This design was run with a modified .lib file in place of the original IHP SG13G2 PDK's. Gate delays, capacitances and power were changed (see the excerpt below), so these are not the results of the original IHP SG13G2. The PDK's .lef, .gds and wire RC files are unchanged.

## src/rtl/phase_frequency_meter_if.sv

```systemverilog
// Angle stream in, frequency readback out, for phase_frequency_meter.
// The master side is the generator/readback logic; the slave side is the meter.
interface phase_frequency_meter_if;
   logic [23:0] i_angle;
   logic        i_valid;
   logic [11:0] o_frequency;
   logic        o_freq_valid;
   logic        o_overflow;
   logic [23:0] o_step;

   modport master (
      output i_angle, i_valid,
      input  o_frequency, o_freq_valid, o_overflow, o_step
   );

   modport slave (
      input  i_angle, i_valid,
      output o_frequency, o_freq_valid, o_overflow, o_step
   );
endinterface

```

## src/rtl/phase_frequency_meter.sv

```systemverilog
// phase_frequency_meter: recovers the generated frequency from a 24-bit phase stream
// (2*pi = 2^24). It counts phase wraps over a gate window of GATE_CYCLES samples and
// reports wraps per window, saturated to 4095. Windows run back to back once seeded.
// Optional feature: define PHASE_FREQ_METER_STEP_EN to report the last phase increment
// on o_step. Without it o_step is tied to zero and no subtractor is built.
module phase_frequency_meter #(
   parameter int unsigned GATE_CYCLES = 50_000_000,
   parameter int unsigned CNT_W       = 26
) (
   input logic                    i_clk,
   input logic                    i_arst,
   phase_frequency_meter_if.slave bus
);

   typedef enum logic [3:0] {
      S_IDLE  = 4'b0001,
      S_SEED  = 4'b0010,
      S_GATE  = 4'b0100,
      S_LATCH = 4'b1000
   } state_t;

   // gate_cnt value during the sample that closes a window
   localparam logic [CNT_W-1:0] GATE_PRE = CNT_W'(GATE_CYCLES - 2);
   localparam logic [12:0]      WRAP_MAX = 13'd4096;

   state_t           state, state_nxt;
   logic [23:0]      prev;
   logic [CNT_W-1:0] gate_cnt;
   logic [12:0]      wrap_cnt;
   logic [12:0]      wrap_sum;
   logic             wrap;
   logic             gate_last;
   logic             seed, count, restart, latch;
   logic [11:0]      freq_q;
   logic             freq_valid_q;
   logic             overflow_q;

   assign wrap      = (bus.i_angle < prev);
   assign wrap_sum  = (wrap_cnt == WRAP_MAX) ? WRAP_MAX : wrap_cnt + {12'd0, wrap};
   assign gate_last = (gate_cnt == GATE_PRE);

   // state register
   always_ff @(posedge i_clk or posedge i_arst) begin
      if (i_arst) begin
         state <= S_IDLE;
      end else begin
         state <= state_nxt;
      end
   end

   // next state and datapath strobes; losing i_valid anywhere past idle abandons the window
   always_comb begin
      state_nxt = state;
      seed      = 1'b0;
      count     = 1'b0;
      restart   = 1'b0;
      latch     = 1'b0;
      case (state)
         S_IDLE: begin
            if (bus.i_valid) state_nxt = S_SEED;
         end
         S_SEED: begin
            if (!bus.i_valid) begin
               state_nxt = S_IDLE;
            end else begin
               seed      = 1'b1;
               state_nxt = S_GATE;
            end
         end
         S_GATE: begin
            if (!bus.i_valid) begin
               state_nxt = S_IDLE;
            end else begin
               count = 1'b1;
               if (gate_last) begin
                  latch     = 1'b1;
                  state_nxt = S_LATCH;
               end
            end
         end
         S_LATCH: begin
            if (!bus.i_valid) begin
               state_nxt = S_IDLE;
            end else begin
               restart   = 1'b1;
               state_nxt = S_GATE;
            end
         end
         default: state_nxt = S_IDLE;
      endcase
   end

   // previous sample, gate and wrap counters; the latch-cycle sample opens the next window
   always_ff @(posedge i_clk or posedge i_arst) begin
      if (i_arst) begin
         prev     <= '0;
         gate_cnt <= '0;
         wrap_cnt <= '0;
      end else if (seed) begin
         prev     <= bus.i_angle;
         gate_cnt <= '0;
         wrap_cnt <= '0;
      end else if (count) begin
         prev     <= bus.i_angle;
         gate_cnt <= gate_cnt + 1'b1;
         wrap_cnt <= wrap_sum;
      end else if (restart) begin
         prev     <= bus.i_angle;
         gate_cnt <= '0;
         wrap_cnt <= {12'd0, wrap};
      end
   end

   // result registers, loaded on the edge that takes the window's last sample so the
   // pulse and the new value appear together during the latch state
   always_ff @(posedge i_clk or posedge i_arst) begin
      if (i_arst) begin
         freq_q       <= '0;
         freq_valid_q <= 1'b0;
         overflow_q   <= 1'b0;
      end else begin
         freq_valid_q <= latch;
         if (latch) begin
            freq_q     <= wrap_sum[12] ? 12'hFFF : wrap_sum[11:0];
            overflow_q <= wrap_sum[12];
         end
      end
   end

   assign bus.o_frequency  = freq_q;
   assign bus.o_freq_valid = freq_valid_q;
   assign bus.o_overflow   = overflow_q;

`ifdef PHASE_FREQ_METER_STEP_EN
   // a - b as a + ~b + 1 with 4-bit groups and lookahead carries between groups
   function automatic logic [23:0] cla_sub24(input logic [23:0] a, input logic [23:0] b);
      logic [23:0] x, g, p, c;
      logic [5:0]  gg, gp, gc;
      x = ~b;
      g = a & x;
      p = a ^ x;
      for (int unsigned k = 0; k < 6; k++) begin
         gg[k] = g[4*k+3]
               | (p[4*k+3] & g[4*k+2])
               | (p[4*k+3] & p[4*k+2] & g[4*k+1])
               | (p[4*k+3] & p[4*k+2] & p[4*k+1] & g[4*k]);
         gp[k] = &p[4*k +: 4];
      end
      gc[0] = 1'b1;
      for (int unsigned k = 0; k < 5; k++) begin
         gc[k+1] = gg[k] | (gp[k] & gc[k]);
      end
      for (int unsigned k = 0; k < 6; k++) begin
         c[4*k] = gc[k];
         for (int unsigned j = 0; j < 3; j++) begin
            c[4*k+j+1] = g[4*k+j] | (p[4*k+j] & c[4*k+j]);
         end
      end
      return p ^ c;
   endfunction

   logic [23:0] step_q;
   logic [23:0] diff;

   assign diff = cla_sub24(bus.i_angle, prev);

   // phase increment of each valid counted sample; holds otherwise
   always_ff @(posedge i_clk or posedge i_arst) begin
      if (i_arst) begin
         step_q <= '0;
      end else if (count || restart) begin
         step_q <= diff;
      end
   end

   assign bus.o_step = step_q;
`else
   assign bus.o_step = '0;
`endif

endmodule
```

## src/flat_wrapper.sv

```systemverilog
// flat-port wrapper written by rule: the top's interface ports become plain ports
module phase_frequency_meter_flat 
#(
   parameter int unsigned GATE_CYCLES = 50_000_000,
   parameter int unsigned CNT_W       = 26
)
  (i_clk, i_arst, bus_i_angle, bus_i_valid, bus_o_frequency, bus_o_freq_valid, bus_o_overflow, bus_o_step);
  phase_frequency_meter_if bus_i ();
  input logic i_clk;
  input logic i_arst;
  input wire logic [$bits(bus_i.i_angle)-1:0] bus_i_angle;
  input wire logic [$bits(bus_i.i_valid)-1:0] bus_i_valid;
  output wire logic [$bits(bus_i.o_frequency)-1:0] bus_o_frequency;
  output wire logic [$bits(bus_i.o_freq_valid)-1:0] bus_o_freq_valid;
  output wire logic [$bits(bus_i.o_overflow)-1:0] bus_o_overflow;
  output wire logic [$bits(bus_i.o_step)-1:0] bus_o_step;
  assign bus_i.i_angle = bus_i_angle;
  assign bus_i.i_valid = bus_i_valid;
  assign bus_o_frequency = bus_i.o_frequency;
  assign bus_o_freq_valid = bus_i.o_freq_valid;
  assign bus_o_overflow = bus_i.o_overflow;
  assign bus_o_step = bus_i.o_step;
  phase_frequency_meter #(.GATE_CYCLES(GATE_CYCLES), .CNT_W(CNT_W)) u_core (.i_clk(i_clk), .i_arst(i_arst), .bus(bus_i));
endmodule
```

## config.mk

```make
export PLATFORM = ihp-sg13g2
export DESIGN_NAME = phase_frequency_meter_flat
export DESIGN_NICKNAME = d
export VERILOG_FILES = /design/src/rtl/phase_frequency_meter_if.sv /design/src/rtl/phase_frequency_meter.sv /design/src/flat_wrapper.sv
export SDC_FILE = /design/constraint.sdc
export NUM_CORES = 1
export LEC_CHECK = 0
export BUFFER_PORTS_ARGS = -buffer_cell sg13g2_buf_4
export CORE_MARGIN = 22
export CORE_UTILIZATION = 25
export CTS_CLUSTER_SIZE = 7
export DETAILED_ROUTE_END_ITERATION = 6
export LIB_FILES = /design/modified/sg13g2_stdcell_typ_1p20V_25C.lib
export PLACE_DENSITY = 0.49
export SYNTH_ARGS = -nofsm -noshare
export SYNTH_HDL_FRONTEND = slang
export SYNTH_SLANG_ARGS = --single-unit
```

## constraint.sdc

```tcl
create_clock -name i_clk -period 5.75 [get_ports i_clk]
set_clock_uncertainty 0.15 [all_clocks]
set_input_delay 1.15 -clock i_clk [delete_from_list [all_inputs] [get_ports i_clk]]
set_output_delay 1.15 -clock i_clk [all_outputs]
set_load 0.005 [all_outputs]
```

## ihp-sg13g2_excerpts/config.mk

```make
# From ihp-sg13g2/config.mk (excerpt)
# A value set with ?= is a default, which the design's own settings replace.
export DONT_USE_CELLS += \
sg13g2_lgcp_1 \
sg13g2_sighold \
sg13g2_slgcp_1 \
sg13g2_dfrbp_2
export IO_PLACER_V ?= Metal2
export IO_PLACER_H ?= Metal3
export CORE_MARGIN ?= 17.5
export PLACE_DENSITY ?= 0.65
export MIN_ROUTING_LAYER    ?= Metal2
export MAX_ROUTING_LAYER    ?= Metal5
```

## ihp-sg13g2_excerpts/tech.lef

```lef
# From ihp-sg13g2/lef/sg13g2_tech.lef (excerpt)
LAYER Metal2
  TYPE ROUTING ;
  DIRECTION VERTICAL ;
  PITCH 0.48 ;
  WIDTH 0.20 ;
END Metal2
LAYER Metal3
  TYPE ROUTING ;
  DIRECTION HORIZONTAL ;
  PITCH 0.42 ;
  WIDTH 0.20 ;
END Metal3
LAYER Metal4
  TYPE ROUTING ;
  DIRECTION VERTICAL ;
  PITCH 0.48 ;
  WIDTH 0.20 ;
END Metal4
LAYER Metal5
  TYPE ROUTING ;
  DIRECTION HORIZONTAL ;
  PITCH 0.42 ;
  WIDTH 0.20 ;
END Metal5
# From ihp-sg13g2/lef/sg13g2_stdcell.lef (excerpt)
SITE CoreSite
  CLASS CORE ;
  SIZE 0.48 BY 3.78 ;
END CoreSite
```

## ihp-sg13g2_excerpts/setRC.tcl

```tcl
# From ihp-sg13g2/setRC.tcl (excerpt)
# kohm/um and pF/um, for estimates until the routed wires are extracted.
set_layer_rc -layer Metal2 -resistance 2.53519E-03 -capacitance 1.69121E-04
set_layer_rc -layer Metal3 -resistance 1.54329E-03 -capacitance 1.82832E-04
set_layer_rc -layer Metal4 -resistance 6.31424E-04 -capacitance 1.66454E-04
set_layer_rc -layer Metal5 -resistance 6.84051E-04 -capacitance 8.57431E-05
set_wire_rc -signal -resistance 2.07259E-03 -capacitance 1.73072E-04
set_wire_rc -clock -resistance 2.48603E-03 -capacitance 1.44812E-04
```

## ihp-sg13g2_excerpts/modified/cells.lib

```liberty
/* modified .lib (not the original values) */
/* Excerpt of the modified library that the flow read. Cells: for some kinds of gate, the type with
   the most instances after synthesis (run 1). Some cells of the worst setup path after layout (run
   1) are included. Delay tables are given for some arcs of that path, cut to the rows and columns
   near its slews and loads. Of an arc's conditions, only those that set its delay on the path are
   kept. Further tables are examples, with their first few index points only. Other cells,
   attributes and tables are omitted. */
/* /design/modified/sg13g2_stdcell_typ_1p20V_25C.lib (modified) */
library (sg13g2_stdcell_typ_1p20V_25C) {
  delay_model : table_lookup;
  capacitive_load_unit (1,pf);
  leakage_power_unit : "1pW";
  time_unit : "1ns";
  voltage_unit : "1V";
  input_threshold_pct_fall : 50;
  input_threshold_pct_rise : 50;
  nom_voltage : 1.2;
  output_threshold_pct_fall : 50;
  output_threshold_pct_rise : 50;
  slew_lower_threshold_pct_fall : 20;
  slew_lower_threshold_pct_rise : 20;
  slew_upper_threshold_pct_fall : 80;
  slew_upper_threshold_pct_rise : 80;
  power_lut_template (POWER_7x7ds1) {
    variable_1 : input_transition_time;
    variable_2 : total_output_net_capacitance;
  }
  lu_table_template (TIMING_DELAY_7x7ds1) {
    variable_1 : input_net_transition;
    variable_2 : total_output_net_capacitance;
  }
  power_lut_template (passive_POWER_7x1ds1) {
    variable_1 : input_transition_time;
  }
  cell (sg13g2_a21o_1) {
    area : 12.7008;
    pin (X) {
      direction : "output";
      function : "((A1*A2)+B1)";
      timing () {
        related_pin : "A2";
        timing_sense : positive_unate;
        timing_type : combinational;
        when : "!B1";
        cell_fall (TIMING_DELAY_7x7ds1) {
          index_1 ("0.0186, 0.0966, 0.174, 0.3294, 0.6408");
          index_2 ("0.001, 0.0234, 0.039");
          values ( \
            "0.171946, 0.282206, 0.344074", \
            "0.225385, 0.336771, 0.398533", \
            "0.262576, 0.376315, 0.438584", \
            "0.318077, 0.437025, 0.500006", \
            "0.392397, 0.523715, 0.587891" \
          );
        }
      }
    }
    pin (A1) {
      direction : "input";
      capacitance : 0.00413072;
    }
    pin (A2) {
      direction : "input";
      capacitance : 0.00426716;
    }
    pin (B1) {
      direction : "input";
      capacitance : 0.00400008;
    }
  }
  cell (sg13g2_a21oi_1) {
    area : 9.072;
    cell_leakage_power : 161.413;
    pin (Y) {
      direction : "output";
      function : "!((A1*A2)+B1)";
    }
    pin (A1) {
      direction : "input";
      capacitance : 0.00458116;
    }
    pin (A2) {
      direction : "input";
      capacitance : 0.00463522;
    }
    pin (B1) {
      direction : "input";
      capacitance : 0.004375;
    }
  }
  cell (sg13g2_and2_1) {
    area : 9.072;
    cell_leakage_power : 213.296;
    pin (X) {
      direction : "output";
      function : "(A*B)";
      timing () {
        related_pin : "A";
        timing_sense : positive_unate;
        timing_type : combinational;
        cell_rise (TIMING_DELAY_7x7ds1) {
          index_1 ("0.0186, 0.0966");
          index_2 ("0.001, 0.0234, 0.039");
          values ( \
            "0.0769051, 0.156695, 0.207391", \
            "0.114245, 0.195164, 0.245772" \
          );
        }
      }
    }
    pin (A) {
      direction : "input";
      capacitance : 0.0029748;
    }
    pin (B) {
      direction : "input";
      capacitance : 0.00296726;
    }
  }
  cell (sg13g2_buf_1) {
    area : 7.2576;
    cell_leakage_power : 94.8726;
    pin (X) {
      direction : "output";
      function : "A";
    }
    pin (A) {
      direction : "input";
      capacitance : 0.00291977;
    }
  }
  cell (sg13g2_buf_4) {
    area : 14.5152;
    pin (X) {
      direction : "output";
      function : "A";
      timing () {
        related_pin : "A";
        timing_sense : positive_unate;
        timing_type : combinational;
        cell_rise (TIMING_DELAY_7x7ds1) {
          index_1 ("0.0186, 0.0966, 0.174");
          index_2 ("0.001, 0.0936");
          values ( \
            "0.104168, 0.215314", \
            "0.165466, 0.27835", \
            "0.208841, 0.325361" \
          );
        }
      }
    }
    pin (A) {
      direction : "input";
      capacitance : 0.00477577;
    }
  }
  cell (sg13g2_dfrbpq_1) {
    area : 48.9888;
    cell_leakage_power : 444.149;
    pin (Q) {
      direction : "output";
      function : "IQ";
      timing () {
        related_pin : "CLK";
        timing_sense : non_unate;
        timing_type : rising_edge;
        cell_rise (TIMING_DELAY_7x7ds1) {
          index_1 ("0.0186, 0.0966");
          index_2 ("0.001, 0.0234");
          values ( \
            "0.251662, 0.356705", \
            "0.312152, 0.41812" \
          );
        }
      }
    }
    pin (CLK) {
      direction : "input";
      capacitance : 0.00282507;
      internal_power () {
        rise_power (passive_POWER_7x1ds1) {
          index_1 ("0.0186, 0.0966, 0.174");
          values ( \
            "0.0104945, 0.0101275, 0.0101526" \
          );
        }
      }
    }
    pin (D) {
      direction : "input";
      capacitance : 0.00144801;
    }
    pin (RESET_B) {
      direction : "input";
      capacitance : 0.00518839;
    }
    ff (IQ,IQN) {
      clear : "RESET_B'";
      clocked_on : "CLK";
      next_state : "D";
    }
  }
  cell (sg13g2_inv_1) {
    area : 5.4432;
    cell_leakage_power : 60.4831;
    pin (Y) {
      direction : "output";
      function : "!(A)";
      timing () {
        related_pin : "A";
        timing_sense : negative_unate;
        timing_type : combinational;
        cell_rise (TIMING_DELAY_7x7ds1) {
          index_1 ("0.0186, 0.0966");
          index_2 ("0.001, 0.0234");
          values ( \
            "0.0337261, 0.139231", \
            "0.0653268, 0.208902" \
          );
        }
      }
    }
    pin (A) {
      direction : "input";
      capacitance : 0.00298215;
    }
  }
  cell (sg13g2_mux2_1) {
    area : 18.144;
    cell_leakage_power : 307.924;
    pin (X) {
      direction : "output";
      function : "(!S*A0)+(S*A1)";
      timing () {
        related_pin : "A0";
        timing_sense : positive_unate;
        timing_type : combinational;
        cell_rise (TIMING_DELAY_7x7ds1) {
          index_1 ("0.0186, 0.0966");
          index_2 ("0.001, 0.0234, 0.039");
          values ( \
            "0.12131, 0.229746, 0.297905", \
            "0.17584, 0.284787, 0.353095" \
          );
        }
      }
      internal_power () {
        related_pin : "S";
        rise_power (POWER_7x7ds1) {
          index_1 ("0.0186, 0.0966, 0.174");
          index_2 ("0.001, 0.0234");
          values ( \
            "0.00499222, 0.00520155", \
            "0.00494199, 0.0051407", \
            "0.00492483, 0.0050846" \
          );
        }
      }
    }
    pin (A0) {
      direction : "input";
      capacitance : 0.00339227;
    }
    pin (A1) {
      direction : "input";
      capacitance : 0.00351922;
    }
    pin (S) {
      direction : "input";
      capacitance : 0.00616138;
    }
  }
  cell (sg13g2_nand2_1) {
    area : 7.2576;
    cell_leakage_power : 75.5584;
    pin (Y) {
      direction : "output";
      function : "!(A*B)";
    }
    pin (A) {
      direction : "input";
      capacitance : 0.00380943;
    }
    pin (B) {
      direction : "input";
      capacitance : 0.00393112;
    }
  }
  cell (sg13g2_nand3_1) {
    area : 9.072;
    pin (Y) {
      direction : "output";
      function : "!(A*B*C)";
      timing () {
        related_pin : "B";
        timing_sense : negative_unate;
        timing_type : combinational;
        cell_fall (TIMING_DELAY_7x7ds1) {
          index_1 ("0.174, 0.3294");
          index_2 ("0.001, 0.0234");
          values ( \
            "0.11476, 0.302987", \
            "0.142255, 0.367147" \
          );
        }
      }
    }
    pin (A) {
      direction : "input";
      capacitance : 0.0038013;
    }
    pin (B) {
      direction : "input";
      capacitance : 0.00397253;
    }
    pin (C) {
      direction : "input";
      capacitance : 0.0039325;
    }
  }
  cell (sg13g2_nor2_1) {
    area : 7.2576;
    cell_leakage_power : 92.8743;
    pin (Y) {
      direction : "output";
      function : "!(A+B)";
    }
    pin (A) {
      direction : "input";
      capacitance : 0.00297987;
    }
    pin (B) {
      direction : "input";
      capacitance : 0.00286068;
    }
  }
  cell (sg13g2_nor4_1) {
    area : 10.8864;
    pin (Y) {
      direction : "output";
      function : "!(A+B+C+D)";
      timing () {
        related_pin : "B";
        timing_sense : negative_unate;
        timing_type : combinational;
        cell_fall (TIMING_DELAY_7x7ds1) {
          index_1 ("0.174, 0.3294");
          index_2 ("0.001, 0.0234, 0.039");
          values ( \
            "0.129365, 0.263327, 0.33043", \
            "0.171417, 0.352016, 0.436328" \
          );
        }
      }
    }
    pin (A) {
      direction : "input";
      capacitance : 0.00292701;
    }
    pin (B) {
      direction : "input";
      capacitance : 0.00294294;
    }
    pin (C) {
      direction : "input";
      capacitance : 0.00291288;
    }
    pin (D) {
      direction : "input";
      capacitance : 0.00277594;
    }
  }
  cell (sg13g2_o21ai_1) {
    area : 9.072;
    cell_leakage_power : 125.374;
    pin (Y) {
      direction : "output";
      function : "!((A1+A2)*B1)";
      timing () {
        related_pin : "A1";
        timing_sense : negative_unate;
        timing_type : combinational;
        cell_rise (TIMING_DELAY_7x7ds1) {
          index_1 ("0.0186, 0.0966");
          index_2 ("0.001, 0.0234, 0.039");
          values ( \
            "0.132346, 0.442781, 0.655348", \
            "0.18879, 0.506943, 0.720071" \
          );
        }
      }
      internal_power () {
        related_pin : "B1";
        rise_power (POWER_7x7ds1) {
          index_1 ("0.0186, 0.0966, 0.174");
          index_2 ("0.001, 0.0234, 0.039");
          values ( \
            "0.0014327, 0.00186716, 0.00186071", \
            "0.00130295, 0.00166749, 0.00170045", \
            "0.00142839, 0.00154511, 0.00166046" \
          );
        }
      }
    }
    pin (A1) {
      direction : "input";
      capacitance : 0.00397843;
    }
    pin (A2) {
      direction : "input";
      capacitance : 0.00394191;
    }
    pin (B1) {
      direction : "input";
      capacitance : 0.00378736;
    }
  }
  cell (sg13g2_or2_1) {
    area : 9.072;
    cell_leakage_power : 83.8734;
    pin (X) {
      direction : "output";
      function : "(A+B)";
    }
    pin (A) {
      direction : "input";
      capacitance : 0.00313531;
    }
    pin (B) {
      direction : "input";
      capacitance : 0.00291734;
    }
  }
  cell (sg13g2_or4_1) {
    area : 14.5152;
    pin (X) {
      direction : "output";
      function : "(A+B+C+D)";
      timing () {
        related_pin : "D";
        timing_sense : positive_unate;
        timing_type : combinational;
        cell_fall (TIMING_DELAY_7x7ds1) {
          index_1 ("0.0186, 0.0966, 0.174");
          index_2 ("0.0234, 0.039, 0.0648");
          values ( \
            "0.347982, 0.412083, 0.506531", \
            "0.388088, 0.451607, 0.546851", \
            "0.425375, 0.489361, 0.584804" \
          );
        }
      }
    }
    pin (A) {
      direction : "input";
      capacitance : 0.00328657;
    }
    pin (B) {
      direction : "input";
      capacitance : 0.00317138;
    }
    pin (C) {
      direction : "input";
      capacitance : 0.00312978;
    }
    pin (D) {
      direction : "input";
      capacitance : 0.00302551;
    }
  }
  cell (sg13g2_tielo) {
    area : 7.2576;
    cell_leakage_power : 46.2784;
    pin (L_LO) {
      direction : "output";
      function : "0";
    }
  }
  cell (sg13g2_xnor2_1) {
    area : 14.5152;
    cell_leakage_power : 247.354;
    pin (Y) {
      direction : "output";
      function : "!(A^B)";
    }
    pin (A) {
      direction : "input";
      capacitance : 0.00792672;
    }
    pin (B) {
      direction : "input";
      capacitance : 0.00717452;
    }
  }
  cell (sg13g2_xor2_1) {
    area : 14.5152;
    pin (X) {
      direction : "output";
      function : "(A^B)";
      timing () {
        related_pin : "A";
        timing_sense : positive_unate;
        timing_type : combinational;
        when : "!B";
        cell_rise (TIMING_DELAY_7x7ds1) {
          index_1 ("0.0186, 0.0966");
          index_2 ("0.001, 0.0234, 0.039");
          values ( \
            "0.108471, 0.310516, 0.447097", \
            "0.16414, 0.365162, 0.502081" \
          );
        }
      }
    }
    pin (A) {
      direction : "input";
      capacitance : 0.00810083;
    }
    pin (B) {
      direction : "input";
      capacitance : 0.00724121;
    }
  }
}
```

Results with the modified .lib:
Cells and area after synthesis (run 1), for the excerpt's cell types
- cells by type (cell type ; number ; total area (µm²)):
    dfrbpq_1 ; 81 ; 3968.1
    o21ai_1 ; 70 ; 635.0
    buf_1 ; 45 ; 326.6
    nand2_1 ; 37 ; 268.5
    inv_1 ; 36 ; 196.0
    mux2_1 ; 27 ; 489.9
    nand3_1 ; 24 ; 217.7
    a21oi_1 ; 23 ; 208.7
    and2_1 ; 18 ; 163.3
    nor2_1 ; 18 ; 130.6
    xnor2_1 ; 12 ; 174.2
    nor4_1 ; 8 ; 87.1
    xor2_1 ; 6 ; 87.1
    a21o_1 ; 6 ; 76.2
    or2_1 ; 4 ; 36.3
    buf_4 ; 3 ; 43.5
    or4_1 ; 3 ; 43.5
    tielo ; 1 ; 7.3
    other types (17) ; 115 ; 1296.7
    total ; 537 ; 8456.3

Slew, load and delay along the final worst setup path (run 1)
With extracted wires. A load is pins plus wire; the timer also models wire resistance, so a delay can differ from the table's value at that load.
- path type: input to register
- input arrival: 1.1500 ns
- arcs (cell type ; timing arc ; transitions ; input wire delay (ns) ; input transition (ns) ; fanout ; load capacitance (pF) ; arc delay (ns)):
    buf_4 ; A -> X ; rise -> rise ; 0.0001 ; 0.0001 ; 3 ; 0.0185 ; 0.1105
    xor2_1 ; A -> X ; rise -> rise ; 0.0001 ; 0.0499 ; 1 ; 0.0080 ; 0.1939
    a221oi_1 ; C1 -> Y ; rise -> fall ; 0.0001 ; 0.1390 ; 1 ; 0.0053 ; 0.1263
    a221oi_1 ; B1 -> Y ; fall -> rise ; 0.0000 ; 0.1564 ; 1 ; 0.0099 ; 0.3758
    nor4_1 ; B -> Y ; rise -> fall ; 0.0002 ; 0.3224 ; 1 ; 0.0037 ; 0.1911
    or4_1 ; D -> X ; fall -> fall ; 0.0000 ; 0.1301 ; 2 ; 0.0244 ; 0.4081
    a21oi_2 ; A1 -> Y ; fall -> rise ; 0.0008 ; 0.1641 ; 5 ; 0.0283 ; 0.2930
    buf_1 ; A -> X ; rise -> rise ; 0.0004 ; 0.2636 ; 8 ; 0.0491 ; 0.3828
    nand3_1 ; B -> Y ; rise -> fall ; 0.0011 ; 0.3017 ; 2 ; 0.0136 ; 0.2597
    a21o_1 ; A2 -> X ; fall -> fall ; 0.0001 ; 0.1975 ; 1 ; 0.0059 ; 0.2959
    a21o_1 ; A2 -> X ; fall -> fall ; 0.0001 ; 0.0646 ; 1 ; 0.0040 ; 0.2184
- data arrival time: 4.0086 ns
- required time: 5.9418 ns
- path slack: 1.9333 ns

Results with the modified .lib:
==> impl_metrics.tcl, run 1 <==
set metrics [dict create \
    p_leak_uw 1.24 \
    hold-worst-slack_ns 0.365 \
    reg2regPathDepth 10 \
    routabilityCongestion 0.492 \
    reg2reg_from "u_core.prev[2]$_DFFE_PP0P_" \
    setup_violations 0 \
    synthTopCellsByArea "dfrbpq_1 47%, o21ai_1 7.5%, mux2_1 5.8%" \
    antennaDiodeCount 0 \
    viasPerCell 6.23 \
    die_y_microns 228 \
    drv_fanout 1 \
    cts_buffer_depth 2 \
    yosysTopAreaCell "dfrbpq_1" \
    port_buffers 40 \
    seq_area_frac_synth_pct 46.9 \
    die_x_microns 228 \
    slew-limit-headroom_pct 79.5 \
    antenna_found_initial 0 \
    synth_commonest_cells "81 x dfrbpq_1, 70 x o21ai_1, 45 x buf_1" \
    cts_tree "built" \
    drc 0 \
    numCtsBuffers 17 \
    power_density_mw_per_mm2 163 \
    nets 624 \
    clk_pin_slew_worst_paths_ns 0.05 \
    crit_path_end_kind "register" \
    hp-class "reg2reg" \
    ctsHoldBuffers 0 \
    start_kind "primary input" \
    track_usage_pct 4.20 \
    ir_worst_vdd_uv 1440 \
    worst_slew_pin_slew_ns 0.513 \
    coreArea_sq_mm 0.0334 \
    holdPathStages 2 \
    cts_setup_buffers 0 \
    hpwl_microns 12400 \
    arrival_ns 4.01 \
    route.vias.total 3802 \
    worstSetupStartpoint "bus_i_angle[2]" \
    rsz0062_at_grt "false" \
    grt_max_degree 17 \
    violations "max-fanout violations" \
    status "complete, but fails checks" \
    clk_latency_ns 0.53 \
    firstDrtPassIters 4 \
    max_freq_ghz 0.262 \
    ys.flop_type "dfrbpq_1" \
    synth_top_area_share_pct 46.9 \
    hold_viol 0 \
    synth.most_common_cell "dfrbpq_1" \
    syn_inst 537 \
    taps 0 \
    maxCapViolCount 0 \
    ant_nets 0 \
    drtIter0Drc 156 \
    postCtsResizedCells 0 \
    ys_types 35 \
    synth_area_sq_mm 0.00846 \
    root_buffer "buf_8" \
    routed_wl_microns 16000 \
    ys_warn_count 1 \
    clkSinkCount 81 \
    rows 48 \
    grt_overflow 0 \
    tns_ns 0 \
    areaGrowthSynthToFinish_pct 15.9 \
    syn_area_per_cell_sq_um 15.7 \
    cp_max_fo 8 \
    grt_pass1_wl_microns 25200 \
    criticalPathCategory "in2reg" \
    worstHoldStart "u_core.prev[1]$_DFFE_PP0P_" \
    grt_pass1_vias 3906 \
    drive_gt1_share_pct 10.5 \
    period_share_pct 66.4 \
    htreeDepth 4 \
    start_util_pct 25.4 \
    post-route-min-period_ns 3.82 \
    die-area_sq_mm 0.0519 \
    wl_per_cell_microns 26.3 \
    drv_slew 0 \
    worst_ep_required_time_ns 5.94 \
    pin_count 65 \
    ys_ff_latch 81 \
]
through the flow:
step | cell area [sq um] | instances | util [%] | total power, uW | worst slack, ns
final | 9800 | 610 | 29.4 | 1600 | 1.93
after global routing | 9800 | 610 | 29.4 | 1670 | 1.67
after detailed placement | 8970 | 578 | 26.9 | 1150 | 1.33
after CTS | 9800 | 610 | 29.4 | 1610 | 1.91
after global placement | 8970 | 578 | 26.9 | 1150 | 1.40
after floorplan | 8620 | 560 | - | 1100 | 1.55
cell families after synthesis:
kind of cell / synth area share, %
DFF: 46.9
muxes: 6.03
xor gates and xnor gates: 3.09
other: 0.0858
and+or+nand+nor: 21.0
AOI/OAI and AO/OA: 14.3
buffers and inverters: 8.56
flip-flops by register name, summed over array words and instances, names as in the netlist:
name and flops:
u_core.bus.o_overflow 1, u_core.state 4, u_core.bus.o_frequency 12, u_core.wrap_cnt 13
u_core.prev 24, u_core.gate_cnt 26, u_core.bus.o_freq_valid 1
report_power, final:
part / internal, uW / switching (uW)
registers: 849 / 64.2
logic: 79.0 / 149
clock network: 237 / 216
final timing paths:
path,to,slack [ns]
worst max-delay path,u_core.wrap_cnt[5]$_DFFE_PP0P_,1.93
worst min-delay path,u_core.prev[1]$_DFFE_PP0P_,0.36
worst max register to register,u_core.wrap_cnt[5]$_DFFE_PP0P_,2.27
worst min register to register,u_core.prev[1]$_DFFE_PP0P_,0.36
max in group asynchronous,u_core.wrap_cnt[4]$_DFFE_PP0P_,3.15
min in group asynchronous,u_core.prev[22]$_DFFE_PP0P_,1.11
routing by layer:
metal	share of wire (%)	global-route usage [%]	vias to the layer above	wire length, microns
Metal4	1.5	0	0	239
Metal2	52	10.1	1746	8350
Metal1	-	-	2007	-
Metal3	46	7.05	49	7450
Metal5	0	0	-	0
cells in the final DEF, fill, tap and decap left out, types with 23 or more instances in the layout:
cell type  netlist  routed
a21oi_1         23      23
mux2_1          27      27
tielo            1      24
buf_1           45      39
nand2_1         37      37
o21ai_1         70      70
nand3_1         24      24
inv_1           36      51
dfrbpq_1        81      81
buf_4            3      40
cell type report:
class	instances	area (sq um)
multi-input combinational	357	3760
clock buffer	17	749
sequential	81	3970
clock inverter	15	81.6
fill	2253	23600
inverter	37	207
timing repair buffer	79	864
tie	24	174
critical path, cell delays in order:
cell      delay [ns]
buf_4           0.11
xor2_1          0.19
a221oi_1        0.13
a221oi_1        0.38
nor4_1          0.19
or4_1           0.41
a21oi_2         0.29
buf_1           0.38
nand3_1         0.26
a21o_1          0.30
a21o_1          0.22
No activity file was read; power rests on OpenSTA's default activity.
==> run 2: changes to the inputs <==
--- a/config.mk
+++ b/config.mk
@@ -11,7 +11,7 @@
 export CTS_CLUSTER_SIZE = 7
 export DETAILED_ROUTE_END_ITERATION = 6
 export LIB_FILES = /design/modified/sg13g2_stdcell_typ_1p20V_25C.lib
-export PLACE_DENSITY = 0.49
+export PLACE_DENSITY = 0.5
 export SYNTH_ARGS = -nofsm -noshare
 export SYNTH_HDL_FRONTEND = slang
 export SYNTH_SLANG_ARGS = --single-unit
==> constraint.sdc (replaced) <==
create_clock -name i_clk -period 3.5 [get_ports i_clk]
set_clock_uncertainty 0.15 [all_clocks]
set_input_delay 0.7 -clock i_clk [delete_from_list [all_inputs] [get_ports i_clk]]
set_output_delay 0.7 -clock i_clk [all_outputs]
set_load 0.005 [all_outputs]
Results with the modified .lib:
==> impl_metrics.tcl, run 2 (synthesis results as in run 1) <==
set metrics [dict create \
    power.internal_uw 1920 \
    tns_ns 0 \
    cts_tree "built" \
    status "complete, but fails checks" \
    htreeDepth 4 \
    viasPerCell 6.13 \
    hp-class "in2reg" \
    critPathSlowestCell "or4_1" \
    die_y_microns 228 \
    pwr-share-clk_pct 28.2 \
    combPwrFrac_pct 14.7 \
    drv_slew 0 \
    hold_viol 0 \
    worst_slew_pin_slew_ns 0.514 \
    path_cells "nor2b_2 > a221oi_1 > a221oi_1 > nor4_1 > or4_1 > a21oi_2 > buf_2 > nand2_2 > o21ai_1 > o21ai_1" \
    routabilityCongestion 0.492 \
    grt_max_degree 17 \
    die_x_microns 228 \
    clk_pin_slew_worst_paths_ns 0.05 \
    layout_common_cells "81 x dfrbpq_1, 70 x o21ai_1, 57 x buf_1" \
    grt_pass1_vias 4009 \
    rsz0062_at_grt "false" \
    setup_slack_ns 0.282 \
    p_leak_uw 1.23 \
    reg_top3 "u_core.gate_cnt: 26 flops, u_core.prev: 24 flops, u_core.wrap_cnt: 13 flops" \
    antenna_found_initial 0 \
    drv_fanout 1 \
    pin_count 65 \
    maxCapViolCount 0 \
    track_usage_pct 4.31 \
    routed_wl_microns 16300 \
    drive_gt1_share_pct 10.9 \
    clk_latency_ns 0.53 \
    power_density_mw_per_mm2 264 \
    cp_max_fo 5 \
    fill_cells 2228 \
    hpwl_microns 12700 \
    rows 48 \
    start_util_pct 25.4 \
    dpl.cell_count 599 \
    fin_util_pct 29.9 \
    grt_overflow 0 \
    period_share_pct 91.9 \
    start_kind "register" \
    root_buffer "buf_8" \
    port_buffers 40 \
    ir_worst_vdd_uv 2460 \
    worst_ep_required_time_ns 3.61 \
    critPathMaxStageDelay_ns 0.39 \
    drc 0 \
    taps 0 \
    drtIter0Drc 161 \
    max_freq_ghz 0.311 \
    slew-limit-headroom_pct 79.5 \
    criticalPathCategory "reg2reg" \
    numCtsBuffers 17 \
    route.vias.total 3876 \
    areaGrowthSynthToFinish_pct 18.1 \
    ctsHoldBuffers 0 \
    fin_cells 632 \
    power_switching_uw 711 \
    largest_reg_flops 26 \
    nets 646 \
    crit_path_end_kind "register" \
    die-area_sq_mm 0.0519 \
    violations "max-fanout violations" \
    setup_violations 0 \
    switching_share_pct 27.0 \
    firstDrtPassIters 4 \
    clkSinkCount 81 \
    grt_pass1_wl_microns 25900 \
    arrival_ns 3.33 \
    regMostFlops "u_core.gate_cnt" \
    wl_per_cell_microns 25.8 \
    cts_buffer_depth 2 \
    post-route-min-period_ns 3.22 \
    antennaDiodeCount 0 \
    sequentialPowerShare_pct 57.0 \
    dp_slack_ns -0.144 \
    ant_nets 0 \
    coreArea_sq_mm 0.0334 \
    final_common_cell "dfrbpq_1" \
]
-- run 2: final timing paths --
path / depth (start not counted) / slack, ns / to / start
hold reg to reg: 2 / 0.37 / u_core.prev[1]$_DFFE_PP0P_ / u_core.prev[1]$_DFFE_PP0P_
setup reg to reg: 10 / 0.28 / u_core.bus.o_frequency[8]$_DFFE_PP0P_ / u_core.prev[0]$_DFFE_PP0P_
setup / recovery: 10 / 0.28 / u_core.bus.o_frequency[8]$_DFFE_PP0P_ / u_core.prev[0]$_DFFE_PP0P_
min in group asynchronous: 2 / 0.48 / u_core.prev[5]$_DFFE_PP0P_ / i_arst
max in group asynchronous: 4 / 1.78 / u_core.wrap_cnt[7]$_DFFE_PP0P_ / i_arst
hold / removal: 2 / 0.27 / u_core.state[0]$_DFFE_PP1P_ / bus_i_valid
-- run 2: cell type report --
| type | count | area [sq um] | share of cell area [%] |
|---|---|---|---|
| sequential | 81 | 3970 | 39.7 |
| timing repair buffer | 101 | 1050 | 10.5 |
| multi-input combinational | 357 | 3760 | 37.6 |
| clock buffer | 17 | 749 | 7.50 |
| tie | 24 | 174 | 1.74 |
| clock inverter | 15 | 81.6 | 0.818 |
| inverter | 37 | 209 | 2.09 |
-- run 2: metrics by stage --
stage / cell area, sq um / total power [uW] / hold WS [ns]
floorplan: 8630 / 1800 / 0.312
global placement: 9150 / 1900 / 0.354
detailed placement: 9150 / 1910 / 0.346
CTS: 9980 / 2660 / 0.251
global route: 9980 / 2760 / 0.239
finish: 9980 / 2630 / 0.268
-- run 2: power by group through the flow --
stage,Sequential [uW],Combinational (uW),Clock (uW)
after floorplan,1490,305,0
after global placement,1520,378,0
after detailed placement,1520,385,0
after CTS,1500,388,764
after global routing,1520,443,800
final,1500,388,744
-- run 2: worst max-delay path: cells and delay by family (launching register included) --
family | cells | cell delay, ns
buffers and inverters | 1 | 0.26
AND/OR/NAND/NOR | 4 | 0.92
AO/OA/AOI/OAI | 5 | 1.30
flip-flops | 1 | 0.32
-- run 2: per-layer routing --
metal | track usage (%) | vias to the layer above | wire length [microns]
Metal2 | 10.9 | 1773 | 8850
Metal4 | 0 | 0 | 247
Metal1 | - | 2058 | -
Metal3 | 6.83 | 45 | 7200
Metal5 | 0 | - | 0
-- run 2: what timing repair did --
| item | 4_1_cts | 5_1_grt |
|---|---|---|
| endpoints found under the setup margin | 0 | 1 |
| resized for setup | 0 | 0 |
| setup buffers | 0 | 1 |
==> run 3: changes to the inputs <==
--- a/config.mk
+++ b/config.mk
@@ -11,7 +11,7 @@
 export CTS_CLUSTER_SIZE = 7
 export DETAILED_ROUTE_END_ITERATION = 6
 export LIB_FILES = /design/modified/sg13g2_stdcell_typ_1p20V_25C.lib
-export PLACE_DENSITY = 0.5
+export PLACE_DENSITY = 0.38
 export SYNTH_ARGS = -nofsm -noshare
 export SYNTH_HDL_FRONTEND = slang
 export SYNTH_SLANG_ARGS = --single-unit
Results with the modified .lib:
==> impl_metrics.tcl, run 3 (synthesis results as in run 1) <==
set metrics [dict create \
    coreArea_sq_mm 0.0334 \
    ir_worst_vdd_uv 3990 \
    port_buffers 40 \
    start_util_pct 25.4 \
    firstDrtPassIters 4 \
    critPathMaxStageDelay_ns 0.44 \
    hpwl_microns 13200 \
    status "complete, but fails checks" \
    power_density_mw_per_mm2 265 \
    arrival_ns 3.53 \
    clkSinkCount 81 \
    cts_tree "built" \
    period_share_pct 95.4 \
    power.internal_uw 1940 \
    clk_latency_ns 0.53 \
    criticalPathCategory "reg2reg" \
    violations "max-fanout violations" \
    critPathSlowestCell "a221oi_1" \
    grt_pass1_wl_microns 27100 \
    drive_gt1_share_pct 12.5 \
    path_cells "nor2b_2 > a221oi_1 > a221oi_1 > nor4_2 > or4_1 > a21oi_2 > buf_2 > and4_2 > o21ai_1 > mux2_1" \
    switching_share_pct 27.7 \
    wl_per_cell_microns 27.0 \
    sequentialPowerShare_pct 56.0 \
    root_buffer "buf_8" \
    die_y_microns 228 \
    drv_slew 0 \
    drtIter0Drc 151 \
    cpMostUsedCell "a221oi_1" \
    power_switching_uw 743 \
    clk_pin_slew_worst_paths_ns 0.05 \
    drv_fanout 1 \
    rows 48 \
    start_kind "register" \
    ant_nets 0 \
    crit_path_end_kind "register" \
    grt_pass1_vias 4138 \
    routed_wl_microns 17300 \
    route.vias.total 3900 \
    worst_ep_required_time_ns 3.69 \
    setup_slack_ns 0.159 \
    dpl.cell_count 605 \
    dp_slack_ns -0.285 \
    nets 655 \
    combPwrFrac_pct 15.9 \
    final_area_sq_mm 0.0101 \
    largest_reg_flops 26 \
    numCtsBuffers 17 \
    reg_top3 "u_core.gate_cnt: 26 flops, u_core.prev: 24 flops, u_core.wrap_cnt: 13 flops" \
    maxCapViolCount 0 \
    die-area_sq_mm 0.0519 \
    path_buf_inv 1 \
    antennaDiodeCount 0 \
    routabilityCongestion 0.469 \
    final_common_cell "dfrbpq_1" \
    areaGrowthSynthToFinish_pct 19.5 \
    rsz0062_at_grt "true" \
    critPathTopFamily "compound AO/OA/AOI/OAI gates" \
    grt_overflow 0 \
    layout_common_cells "80 x dfrbpq_1, 70 x o21ai_1, 62 x buf_1" \
    max_freq_ghz 0.299 \
    worst_slew_pin_slew_ns 0.403 \
    cts_buffer_depth 2 \
    viasPerCell 6.08 \
    grt_max_degree 17 \
    die_x_microns 228 \
    hp-class "in2reg" \
    dpl_cell_area_sq_mm 0.00920 \
    cp_max_fo 5 \
    pwr-share-clk_pct 28.1 \
    taps 0 \
    regMostFlops "u_core.gate_cnt" \
    p_leak_uw 1.22 \
    pin_count 65 \
    htreeDepth 4 \
    slew-limit-headroom_pct 83.9 \
    antenna_found_initial 0 \
    post-route-min-period_ns 3.34 \
    fin_cells 641 \
    hold_viol 0 \
    track_usage_pct 4.59 \
    drc 0 \
    setup_violations 0 \
]
run 3: cell types whose count changed in the layout (fill, tap and decap cells not counted), sizes merged:
cell and delta:
buf +9
run 3: path summary, 6_finish.rpt:
path	startpoint	cells after the start	end	slack, ns
max	u_core.prev[0]$_DFFE_PP0P_	10	u_core.wrap_cnt[9]$_DFFE_PP0P_	0.16
min	bus_i_valid	2	u_core.state[0]$_DFFE_PP1P_	0.27
max reg2reg	u_core.prev[0]$_DFFE_PP0P_	10	u_core.wrap_cnt[9]$_DFFE_PP0P_	0.16
min reg2reg	u_core.prev[1]$_DFFE_PP0P_	2	u_core.prev[1]$_DFFE_PP0P_	0.36
max in group asynchronous	i_arst	4	u_core.bus.o_frequency[9]$_DFFE_PP0P_	1.82
min in group asynchronous	i_arst	2	u_core.prev[8]$_DFFE_PP0P_	0.43
run 3: timing repair:
action,in CTS,in global routing
hold buffers,0,0
resized for setup,0,9
setup buffers,0,4
setup endpoints to repair,0,22
run 3: layout make-up:
class	count	area [sq um]
inverters	37	209
fillers	2255	23200
tie cells	24	174
flip-flops and latches	81	3970
clock inverters	15	81.6
multi-input cells	357	3790
repair buffers	110	1130
clock buffers	17	749
run 3: power groups by stage:
stage	Combinational, uW	Sequential [uW]	Clock [uW]
2_1_floorplan	305	1490	0
3_3_place_gp	406	1520	0
3_5_place_dp	406	1520	0
4_1_cts	412	1500	782
5_1_grt	490	1520	821
6_report	427	1500	755
run 3: layer usage:
metal | wire, microns | up-vias | track usage [%]
Metal5 | 0 | - | 0
Metal1 | - | 2078 | -
Metal2 | 9520 | 1794 | 11.3
Metal3 | 7690 | 28 | 7.46
Metal4 | 71 | 0 | 0
run 3: through the flow:
step	total power, uW	hold slack, ns	utilization, %	TNS (ns)
floorplan	1800	0.312	-	0
finish	2680	0.271	30.3	0
CTS	2690	0.246	30.1	0
global route	2830	0.240	30.3	-2.67
global placement	1930	0.357	27.6	-4.47
detailed placement	1930	0.353	27.6	-4.73
